**config.mk**
```make
export PLATFORM = asap7
export DESIGN_NAME = stopwatch_display_scan
export DESIGN_NICKNAME = d
export VERILOG_FILES = /design/src/rtl/stopwatch_display_scan.sv
export SDC_FILE = /design/constraint.sdc
export NUM_CORES = 1
export LEC_CHECK = 0
export BUFFER_PORTS_ARGS = -buffer_cell BUFx2_ASAP7_75t_R
export CAP_MARGIN = 10
export CORE_UTILIZATION = 60
export CORNER = WC
export DETAILED_ROUTE_END_ITERATION = 8
export PLACE_DENSITY = 0.82
export SLEW_MARGIN = 25
export SYNTH_ARGS = -nofsm -noshare
export SYNTH_HDL_FRONTEND = slang
export SYNTH_SLANG_ARGS = --single-unit
```
**constraint.sdc**
```tcl
# times in ps, capacitances in fF
create_clock -name clk -period 770 [get_ports clk]
set_clock_uncertainty 10 [all_clocks]
set_input_delay 154 -clock clk [delete_from_list [all_inputs] [get_ports clk]]
set_output_delay 154 -clock clk [all_outputs]
set_load 5 [all_outputs]
```
**src/rtl/stopwatch_display_scan.sv**
```systemverilog
// Six-digit multiplexed seven-segment scanner for a three-stage stopwatch.
// Snapshots are taken once per frame so that a frame never mixes old and new counts.
module stopwatch_display_scan #(
  parameter int unsigned SCAN_DIV = 4,
  parameter bit          BLANK_LZ = 1'b0
) (
  input  logic       clk,
  input  logic       reset,
  input  logic [6:0] q0,
  input  logic [6:0] q1,
  input  logic [6:0] q2,
  input  logic       overflow2,
  output logic [5:0] an,
  output logic [6:0] seg,
  output logic       dp
);

  localparam logic [15:0] DIV_LAST = 16'(SCAN_DIV - 1);
  localparam logic [6:0]  SEG_DASH  = 7'b0111111;
  localparam logic [6:0]  SEG_BLANK = 7'b1111111;

  logic [15:0] div_cnt_q, div_cnt_d;
  logic [2:0]  dig_idx_q, dig_idx_d;
  logic [6:0]  s0_q, s1_q, s2_q;
  logic        ovf_q;
  logic [5:0]  an_q, an_d;
  logic [6:0]  seg_q, seg_d;
  logic        dp_q, dp_d;
  logic [6:0]  cur_val;
  logic        div_wrap, frame_end;

  function automatic logic [6:0] seg_lut(input logic [3:0] d);
    case (d)
      4'd0:    return 7'b1000000;
      4'd1:    return 7'b1111001;
      4'd2:    return 7'b0100100;
      4'd3:    return 7'b0110000;
      4'd4:    return 7'b0011001;
      4'd5:    return 7'b0010010;
      4'd6:    return 7'b0000010;
      4'd7:    return 7'b1111000;
      4'd8:    return 7'b0000000;
      4'd9:    return 7'b0010000;
      default: return SEG_BLANK;
    endcase
  endfunction

  // Out-of-range values show a dash on both digits; that takes priority over blanking.
  function automatic logic [6:0] digit_seg(input logic [6:0] v, input logic tens,
                                           input logic blank_zero);
    logic [3:0] t, o;
    t = 4'(v / 7'd10);
    o = 4'(v % 7'd10);
    if (v >= 7'd100) return SEG_DASH;
    if (!tens)       return seg_lut(o);
    if (blank_zero && t == 4'd0) return SEG_BLANK;
    return seg_lut(t);
  endfunction

  assign div_wrap  = (div_cnt_q == DIV_LAST);
  assign frame_end = div_wrap && (dig_idx_q == 3'd5);

  always_comb begin
    div_cnt_d = div_wrap ? 16'd0 : div_cnt_q + 16'd1;
    dig_idx_d = dig_idx_q;
    if (div_wrap) dig_idx_d = (dig_idx_q == 3'd5) ? 3'd0 : dig_idx_q + 3'd1;

    case (dig_idx_q[2:1])
      2'd0:    cur_val = s0_q;
      2'd1:    cur_val = s1_q;
      default: cur_val = s2_q;
    endcase

    an_d  = ~(6'b000001 << dig_idx_q);
    seg_d = digit_seg(cur_val, dig_idx_q[0], BLANK_LZ && (dig_idx_q == 3'd5));
    dp_d  = ~(ovf_q && (dig_idx_q == 3'd5));
  end

  always_ff @(posedge clk or posedge reset) begin
    if (reset) begin
      div_cnt_q <= 16'd0;
      dig_idx_q <= 3'd0;
      s0_q      <= 7'd0;
      s1_q      <= 7'd0;
      s2_q      <= 7'd0;
      ovf_q     <= 1'b0;
      an_q      <= 6'b111111;
      seg_q     <= SEG_BLANK;
      dp_q      <= 1'b1;
    end else begin
      div_cnt_q <= div_cnt_d;
      dig_idx_q <= dig_idx_d;
      // Outputs use the pre-load snapshot, so digit 5 of the old frame stays consistent.
      if (frame_end) begin
        s0_q <= q0;
        s1_q <= q1;
        s2_q <= q2;
      end
      ovf_q <= ovf_q | overflow2;
      an_q  <= an_d;
      seg_q <= seg_d;
      dp_q  <= dp_d;
    end
  end

  assign an  = an_q;
  assign seg = seg_q;
  assign dp  = dp_q;

endmodule

```
After elaboration in Yosys (flattened, before gate mapping)
Memory sizes are Yosys's and may differ from the RTL's.
Cells that the tools add are included.
W data, S select, Z words.

word-level totals
  logic and storage cells = 36
  output and inout bits = 14
  register bits = 55
  memories = 2
  bits of input ports = 24
  memory bits (read-only) = 224

cells by class
  magnitude comparators = 1
  reduce and logical (&&, ||, !) cells = 3
  divide/modulo/power cells = 2
  mux-type cells = 10
  $add $sub $neg = 2
  equality and inequality tests = 3
  shifts and indexed selects = 1
  bitwise operators = 3

memory list
  memory            depth  bits a word  rd ports  clocked after Yosys merged registers in  wr ports  line  RTL
  (name not given)  16     7            1         0                                        0         33    case (d)
  (name not given)  16     7            1         0                                        0         33

operators with widths
  operator                 count
  $mux W7                  4
  $add A16 B1 Y16 const B  1
  $eq A16 B2 Y1 const B    1
  $mux W16                 1
  $pmux W7 S2              1
  $div A7 B4 Y7 const B    1
  $ge A7 B7 Y1 const B     1
  $mod A7 B4 Y7 const B    1
  $not A6 Y6               1
  $shl A1 B3 Y6 const A    1
  $add A3 B1 Y3 const B    1
  $eq A3 B3 Y1 const B     1
  $mux W1                  3
  $mux W3                  1
  $eq A2 B1 Y1 const B     1
  $logic_and A1 B1 Y1      2
  $logic_not A2 Y1         1
  $not A1 Y1               1
  $or A1 B1 Y1             1

Longest topological paths before layout
Gate-level depths: netlist of the first run.

  word-level depth = 7
  depth in mapped cells = 11

Worst setup path before layout of the first run
No wires, ideal clock.

  path kind = register to register
  start = register dig_idx_q[1]
  end = register seg_q[0], in the netlist seg[0]
  required time = 720.5 ps
  slack = 136.6 ps
  stages on the path, launching flop included = 12
  data arrival time = 583.8 ps
  cell sequence = DFFASRHQNx1 INVx2 BUFx6f AOI211x1 OR4x1 BUFx3 OA33x2 OA211x2 AO21x1 AND2x2 AO21x1 AOI22x1

on the way
  longest elaborated chain between the ends = 7
  elaborated cells on any way between the ends = 12
  those cells by class = div: 2; order compare: 1; eq/ne: 1; mux: 5; reduce/logical: 1; memory: 2

ends and longest elaborated chain
  what                                                     line  RTL
  from (decl)                                              23    logic [2:0] dig_idx_q, dig_idx_d;
  from (signal assigned)                                   92    dig_idx_q <= dig_idx_d;
  $eq A2 B1 Y1 / $logic_not A2 Y1 (equally long branches)  68    case (dig_idx_q[2:1])
  $pmux W7 S2 *                                            68
  $mod A7 B4 Y7                                            53    o = 4'(v % 7'd10);
  $mem_v2 Z16 W7                                           --
  $mux W7                                                  55    if (!tens) return seg_lut(o);
  $mux W7                                                  56    if (blank_zero && t == 4'd0) return SEG_BLANK;
  $mux W7 *                                                55
  net seg_d[0]                                             27    logic [6:0] seg_q, seg_d;
  to (signal assigned)                                     101   seg_q <= seg_d;
  to (decl)                                                27

Mark *: on every way through the listed nets, which the timed path passes. The rest lies on a longest branch.
A chain may end at the register's enable or synchronous reset.

Final worst setup path of the first run
Same ends and word-level chain as after synthesis.

==> results of run 1 <==
[metrics by stage]
step           area, µm²  total power, W  hold WS, ps  utilization
2_1_floorplan      54.33      0.00007923        66.38            -
3_3_place_gp       57.85      0.00008407        69.93       0.6825
3_5_place_dp       57.85      0.00008434        70.86       0.6825
4_1_cts            58.55       0.0001142        51.78       0.6907
5_1_grt            58.55       0.0001176        48.41       0.6907
6_report           58.55       0.0001136        53.03       0.6907
[placed cells by master, fill, tap and decap left out, types with 11 or more instances in the layout]
cell type,netlist,final
AND2x2,24,24
AO21x1,21,21
BUFx2,16,47
DFFASRHQNx1,55,55
INVx1,24,23
NAND2x1,40,40
NOR2x1,13,13
OA211x2,11,11
OA21x2,26,26
OR2x2,12,12
OR3x1,21,21
TIEHIx1,1,55
[kinds of logic after synthesis]
kind of cell / after synthesis
AO/OA/AOI/OAI: 110
XOR/XNOR: 16
adder cells (fa/ha/maj): 1
buffers and inverters: 47
flip-flops: 55
other: 1
AND/OR/NAND/NOR: 132
[power breakdown]
group / switching, W / internal, W / leakage, nW
sequential: 0.00000168 / 0.0000503 / 129
clock: 0.0000227 / 0.00000788 / 10.7
combinational: 0.0000167 / 0.0000139 / 411
total: 0.0000411 / 0.0000720 / 550
[area by class of cell]
class / count / area, µm²
Timing Repair Buffer: 44 / 3.237
Fill cell: 428 / 26.21
Clock buffer: 5 / 0.3645
Sequential cell: 55 / 20.85
Tie cell: 55 / 2.406
Inverter: 26 / 1.196
Tap cell: 68 / 1.983
Multi-Input combinational cell: 259 / 28.18
Clock inverter: 3 / 0.3353
[how the worst max path moves through the flow]
stage                  end  cells past startpoint  slack [ps]
CTS                 seg[0]                      9          68
detailed placement  seg[0]                      9          87
global placement    seg[0]                      9         101
finish              seg[0]                      9          65
global route        seg[0]                      9          47
floorplan           seg[0]                     11         137
[critical path, cell delays in order (launching register included)]
cell	delay (ps)
DFFASRHQNx1	160
INVx2	76
AOI211x1	56
OA211x2	78
OA33x2	66
OA211x2	60
AO21x1	54
AND2x2	43
AO21x1	43
AOI22x1	24
[state kept, by name (all words and copies together) (netlist names)]
signal and cells:
seg 7, s0_q 7, ovf_q 1, dig_idx_q 3
div_cnt_q 16, s1_q 7, dp 1, s2_q 7
an 6
[layer usage]
layer  vias to the layer above  routed length [µm]
M7                           -                   0
M3                         209                 471
M2                        1927                 313
M6                           0                   0
M5                           0                  16
M4                          20                  97
M1                        1377                   -
==> reports/summary.txt, run 1 <==
Most instantiated cells after synthesis - DFFASRHQNx1 (55), NAND2x1 (40), OA21x2 (26)
Yosys reg bits - 55
GR Util M3 - 0.1903
Compound-Gate Fraction of Synth Area - 0.2618
Final Max Tran Viols - 0
# H-tree levels - 2
Ys async rst share - 1.000
TritonCTS Buffers - 5
Hold WC Path Type - input port to flop
DRC viols - 0
CTS max path bufs - 2
Post-synth top area cell - DFFASRHQNx1
# IOs - 38
DR vias - 3533
Yosys warns - 1
Cell count after synthesis - 362
Run status - finished clean
Clk slew on worst S/H paths - 87 ps
CTS sink count - 55
Placed instance count - 507
Initial Util - 0.6130
Sequential area share after synthesis - 0.4012
Area Growth Syn to Fin - 12.68%
RSZ-0062 raised after global routing - no
F_max - 1419 MHz
Critical Path AT - 757 ps
Post-place setup slack - 86.86 ps
Vias per cell - 6.860
Worst skew pair latency - 93 ps
Number of I/O port buffers - 37
Adder-cell share of the synthesized area - 0.002525
Xor/xnor share of the synthesized area - 0.04966
Busiest grt layer - M2
Final antenna-violating net count - 0
Final setup vio count - 0
Syn Std Cell Area - 51.96 µm²
Hold path endpoint - ovf_q
VDD IR-drop max - 733.4 µV
Pleak - 550.1 nW
Synthesized area per cell - 0.1435 µm²
Max-cap viol count - 0
WL/cell - 1.744 µm
GPL Wtd Cong - 0.5839
Die X-Extent - 11.31 µm
PnR worst setup slack - 65.13 ps
CP Class - flop to flop
Most common cell in the netlist - DFFASRHQNx1
Combinational family with the most area after synthesis - compound AO/OA/AOI/OAI gates
Largest net degree at the start of global routing - 30
Synth Flop Type - DFFASRHQNx1
Post-Layout Cell Count - 515
Slew @ Worst Pin - 178.0 ps
Leading post-synthesis cells by cell area - DFFASRHQNx1 (40%), NAND2x1 (6.7%), OA21x2 (5.1%)
Post-synthesis simple-gate area fraction - 0.2284
Total grt overflow - 0
Iteration-0 DRC Markers - 92
Worst Path Max Fanout - 13
Root Driver - BUFx2
First-pass GRT wire length - 1.501 mm
Yosys cell types - 41
Worst Setup Start Kind - flop
Post-detail-place hpwl - 701.9 µm
Area share of the largest cell type after synthesis - 0.4012
M4 Usage GRT - 0.02313
Post-CTS sizing - 0
Pre-Repair DR Iteration Count - 3
Setup TNS - 0 ps
N_diodes - 0
Die Y - 11.31 µm
Post-CTS Setup Repair Bufs - 0
Layout cell share with drive strength beyond 1 - 0.3535
Critical Path Sink Type - flop
Crit path from - dig_idx_q[1]
CORE AREA - 84.77 µm²
CTS tree - done
Number of hold buffers added after CTS - 0
FF-to-FF End - seg[0]
Worst Hold Depth - 3
Worst Hold Launch - overflow2
Post-layout net count - 470
Tcrit/Tclk final - 0.9154
Final WL - 898 µm
Worst R2R Setup Slack - 65 ps
GRT M2 Usage - 0.2067
Die ar. - 127.8 µm²
Final Hold Viols - 0
Worst Reg-to-Reg Cells - 9
Number of global-route vias before repair - 3272
Reg2reg start - dig_idx_q[1]
Site Rows - 34
CP Data Required Time - 822 ps
Tot GR Track Use - 0.08964
Post-layout min period - 704.9 ps
Pwr/cell area - 1941 mW/mm²
Max transition margin - 0.4436
Note: power is estimated with default switching activity, not from simulation.
==> run 2: changes to the inputs <==
- GPL_TIMING_DRIVEN: unset -> 0
- RECOVER_POWER: unset -> 100
==> reports/summary.txt, run 2 (synthesis results as in run 1) <==
TritonCTS Buffers - 5
Area Growth Syn to Fin - 15.88%
Die Y - 11.31 µm
# H-tree levels - 2
Multi-input combinational cell area - 28.18 µm²
Critical Path Sink Type - flop
CTS sink count - 55
Clock power share - 0.269
CORE AREA - 84.77 µm²
Tcrit/Tclk final - 0.9347
DRC viols - 0
Run status - finished clean
Total Power - 0.0001142 W
Setup TNS - 0 ps
Post-layout net count - 486
Die ar. - 127.8 µm²
Slew @ Worst Pin - 243.0 ps
Largest net degree at the start of global routing - 24
Most frequent cells in the layout - BUFx2 (61), DFFASRHQNx1 (55), TIEHIx1 (55)
Tot GR Track Use - 0.09163
Number of global-route vias before repair - 3336
Post-CTS Setup Repair Bufs - 0
DR vias - 3580
Pint - 0.00007241 W
Layout cell share with drive strength beyond 1 - 0.3693
Total grt overflow - 0
Hold WC Path Type - input port to flop
Pwr/cell area - 1897 mW/mm²
Worst hold margin - 58.19 ps
Final setup vio count - 0
Root Driver - BUFx2
CTS max path bufs - 2
Worst Setup Start Kind - flop
# IOs - 38
Clk slew on worst S/H paths - 81 ps
Power share of the combinational group - 0.275
Vias per cell - 6.742
Post-CTS sizing - 0
Final Hold Viols - 0
Post-Layout Cell Count - 531
Register Area - 20.85 µm²
Post-place setup slack - 95.70 ps
N_diodes - 0
RSZ-0062 raised after global routing - no
Site Rows - 34
F_max - 1389 MHz
Number of hold buffers added after CTS - 0
First-pass GRT wire length - 1.527 mm
WL/cell - 1.685 µm
GPL Wtd Cong - 0.5601
VDD IR-drop max - 920.0 µV
Initial Util - 0.6130
Post-detail-place hpwl - 717.6 µm
Worst skew pair latency - 94 ps
CTS tree - done
Sw frac - 0.3611
Pleak - 576.6 nW
CP Class - flop to flop
Max transition margin - 0.2407
Post-layout min period - 719.8 ps
CP Data Required Time - 821 ps
Final Max Tran Viols - 0
Max-cap viol count - 0
Fillers - 452
Sequential Power Share - 0.456
Worst Path Max Fanout - 10
Biggest register - div_cnt_q
Final WL - 895 µm
Number of I/O port buffers - 37
Iteration-0 DRC Markers - 84
Most common cell after layout, fill and taps aside - BUFx2
Pre-Repair DR Iteration Count - 4
NetSw - 0.00004125 W
Placed instance count - 523
Flip-flop count of the largest register after layout - 16
Die X-Extent - 11.31 µm
PnR worst setup slack - 50.24 ps
Critical Path AT - 771 ps
Final antenna-violating net count - 0
==> run 2: cell types whose count changed in the layout (fill, tap and decap cells not counted), moves of 2 or more <==
| cell | delta |
|---|---|
| INVx1 | +3 |
| INVx2 | -2 |
| BUFx6f | +2 |
| BUFx2 | +14 |
==> run 2: path summary, 6_finish.rpt <==
check                                     end  depth (start not counted)          from  slack, ps
worst max-delay path                   seg[0]                         11  dig_idx_q[1]         50
worst min-delay path                    ovf_q                          3     overflow2         58
worst max register to register         seg[0]                         11  dig_idx_q[1]         50
worst min register to register          ovf_q                          1         ovf_q         69
max in group asynchronous                  dp                          4         reset        317
min in group asynchronous       div_cnt_q[12]                          2         reset         91
==> run 2: layer usage <==
metal	routed length (µm)	vias up	track usage
M1	-	1409	-
M2	312	1940	0.2058
M3	474	209	0.1972
M4	87	22	0.02473
M5	20	0	0.01899
M6	0	0	0
M7	0	-	0
==> run 2: cell type report <==
class,instances,area share
tie cells,55,0.03995
clock buffers,5,0.006053
multi-input cells,259,0.4680
repair buffers,39,0.04722
flip-flops and latches,55,0.3462
plain buffers,21,0.02833
clock inverters,3,0.01235
well taps,68,0.03293
inverters,26,0.01889
==> run 2: power groups by stage <==
| stage | clock [W] | combinational [W] | sequential (W) |
|---|---|---|---|
| 5_1_grt | 0.0000328 | 0.0000331 | 0.0000523 |
| 4_1_cts | 0.0000309 | 0.0000319 | 0.0000521 |
| 2_1_floorplan | 0 | 0.0000258 | 0.0000534 |
| 3_5_place_dp | 0 | 0.0000318 | 0.0000535 |
| 3_3_place_gp | 0 | 0.0000308 | 0.0000537 |
| 6_report | 0.0000308 | 0.0000314 | 0.0000520 |
==> run 2: worst max-delay path, cell delays in order, from the launching register on <==
cell and delay, ps:
DFFASRHQNx1 144, INVx1 58, BUFx6f 48, AOI211x1 39, OR4x1 65, BUFx3 41
OA33x2 60, OA211x2 61, AO21x1 53, AND2x2 41, AO21x1 42, AOI22x1 24
==> run 2: per-stage QoR <==
step,area (µm²),util
after floorplan,54.33,-
after global placement,59.01,0.6961
after detailed placement,59.54,0.7024
after CTS,60.65,0.7155
after global routing,60.22,0.7104
final,60.22,0.7104
==> run 3: changes to the inputs <==
- CORE_UTILIZATION: 60 -> 61
- CTS_BUF_LIST: unset -> BUFx2_ASAP7_75t_R
- MAX_ROUTING_LAYER: unset -> M5
- PLACE_DENSITY: 0.82 -> 0.83
==> reports/summary.txt, run 3 (synthesis results as in run 1) <==
Run status - finished with violations
Failing checks - slew limit
Placed instance count - 520
Worst R2R Setup Slack - 61 ps
Finished Core Util - 0.7287
FF-to-FF End - seg[0]
Worst Hold Depth - 3
Slew @ Worst Pin - 372.6 ps
GRT M2 Usage - 0.2044
Post-layout min period - 708.7 ps
Pwr/cell area - 1877 mW/mm²
CORE AREA - 81.79 µm²
Worst Hold Launch - overflow2
N_diodes - 0
CTS tree - done
Area Growth Syn to Fin - 14.70%
VDD IR-drop max - 738.7 µV
Initial Util - 0.6353
Tcrit/Tclk final - 0.9204
Setup TNS - 0 ps
WL/cell - 1.669 µm
Number of I/O port buffers - 37
Total grt overflow - 0
Hold path endpoint - ovf_q
Root Driver - BUFx2
Tot GR Track Use - 0.1156
M4 Usage GRT - 0.02324
Worst Reg-to-Reg Cells - 11
CP Data Required Time - 827 ps
Pleak - 574.3 nW
Post-place setup slack - 95.42 ps
TritonCTS Buffers - 5
Max transition margin - -0.1645
Worst Setup Start Kind - flop
Final antenna-violating net count - 0
Post-layout net count - 485
Final Max Tran Viols - 27
Most frequent cells in the layout - BUFx2 (62), DFFASRHQNx1 (55), TIEHIx1 (55)
CP Class - flop to flop
Post-CTS sizing - 0
First-pass GRT wire length - 1.470 mm
Post-detail-place hpwl - 709.2 µm
Busiest grt layer - M2
Iteration-0 DRC Markers - 75
Vias per cell - 6.763
Worst Path Max Fanout - 10
Reg2reg start - dig_idx_q[1]
Largest net degree at the start of global routing - 31
F_max - 1411 MHz
Pre-Repair DR Iteration Count - 4
Final setup vio count - 0
Final WL - 881 µm
CTS max path bufs - 2
Flip-flop count of the largest register after layout - 16
Final Hold Viols - 0
Die Y - 11.23 µm
CTS sink count - 55
Critical Path Sink Type - flop
Biggest register - div_cnt_q
Clk slew on worst S/H paths - 77 ps
DR vias - 3571
Number of global-route vias before repair - 3271
GPL Wtd Cong - 0.6307
Critical Path AT - 766 ps
Total Power - 0.0001119 W
Site Rows - 33
Layout cell share with drive strength beyond 1 - 0.3680
Most common cell after layout, fill and taps aside - BUFx2
Post-CTS Setup Repair Bufs - 0
Post-Layout Cell Count - 528
RSZ-0062 raised after global routing - no
# H-tree levels - 2
Die X-Extent - 11.23 µm
Max-cap viol count - 0
Number of hold buffers added after CTS - 0
Hold WC Path Type - input port to flop
PnR worst setup slack - 61.28 ps
# IOs - 38
Worst skew pair latency - 90 ps
GR Util M3 - 0.1872
DRC viols - 0
Die ar. - 126.1 µm²
[run 3: how the worst max path moves through the flow]
stage / from / to / slack [ps] / cells after the start
3_3_place_gp: dig_idx_q[1] / seg[0] / 99 / 11
6_report: dig_idx_q[1] / seg[0] / 61 / 11
5_1_grt: dig_idx_q[1] / seg[0] / 45 / 11
4_1_cts: dig_idx_q[1] / seg[0] / 91 / 11
2_1_floorplan: dig_idx_q[1] / seg[0] / 137 / 11
3_5_place_dp: dig_idx_q[1] / seg[0] / 95 / 11
[run 3: cell type report]
type                    instances  area, µm²
clock buffers                   6     0.4374
repair buffers                 38      2.770
fillers                       438      22.19
tie cells                      55      2.406
plain buffers                  21      1.691
well taps                      66      1.925
clock inverters                 2     0.2041
inverters                      26      1.137
multi-input cells             259      28.18
flip-flops and latches         55      20.85
[run 3: where the power goes]
group	internal, W	leakage (nW)	switching, W
logic	0.0000142	436	0.0000167
clock network	0.00000769	9.19	0.0000208
registers	0.0000503	129	0.00000166
[run 3: through the flow]
step | hold slack [ps] | area [µm²]
final | 59.50 | 59.60
after global routing | 56.64 | 59.60
after CTS | 60.49 | 59.95
after detailed placement | 71.26 | 59.31
after global placement | 71.43 | 58.95
after floorplan | 66.38 | 54.33
[run 3: per-layer routing]
layer  vias up  routed length, µm
M1        1406                  -
M2        1946                327
M3         205                454
M4          14                 86
M5           0                 13
M6           0                  0
M7           -                  0
[run 3: critical path, cell delays in order, from the launching register on]
cell	delay (ps)
DFFASRHQNx1	141
INVx1	59
BUFx6f	48
AOI211x1	35
OR4x1	62
BUFx2	47
OA33x2	61
OA211x2	61
AO21x1	54
AND2x2	42
AO21x1	42
AOI22x1	24
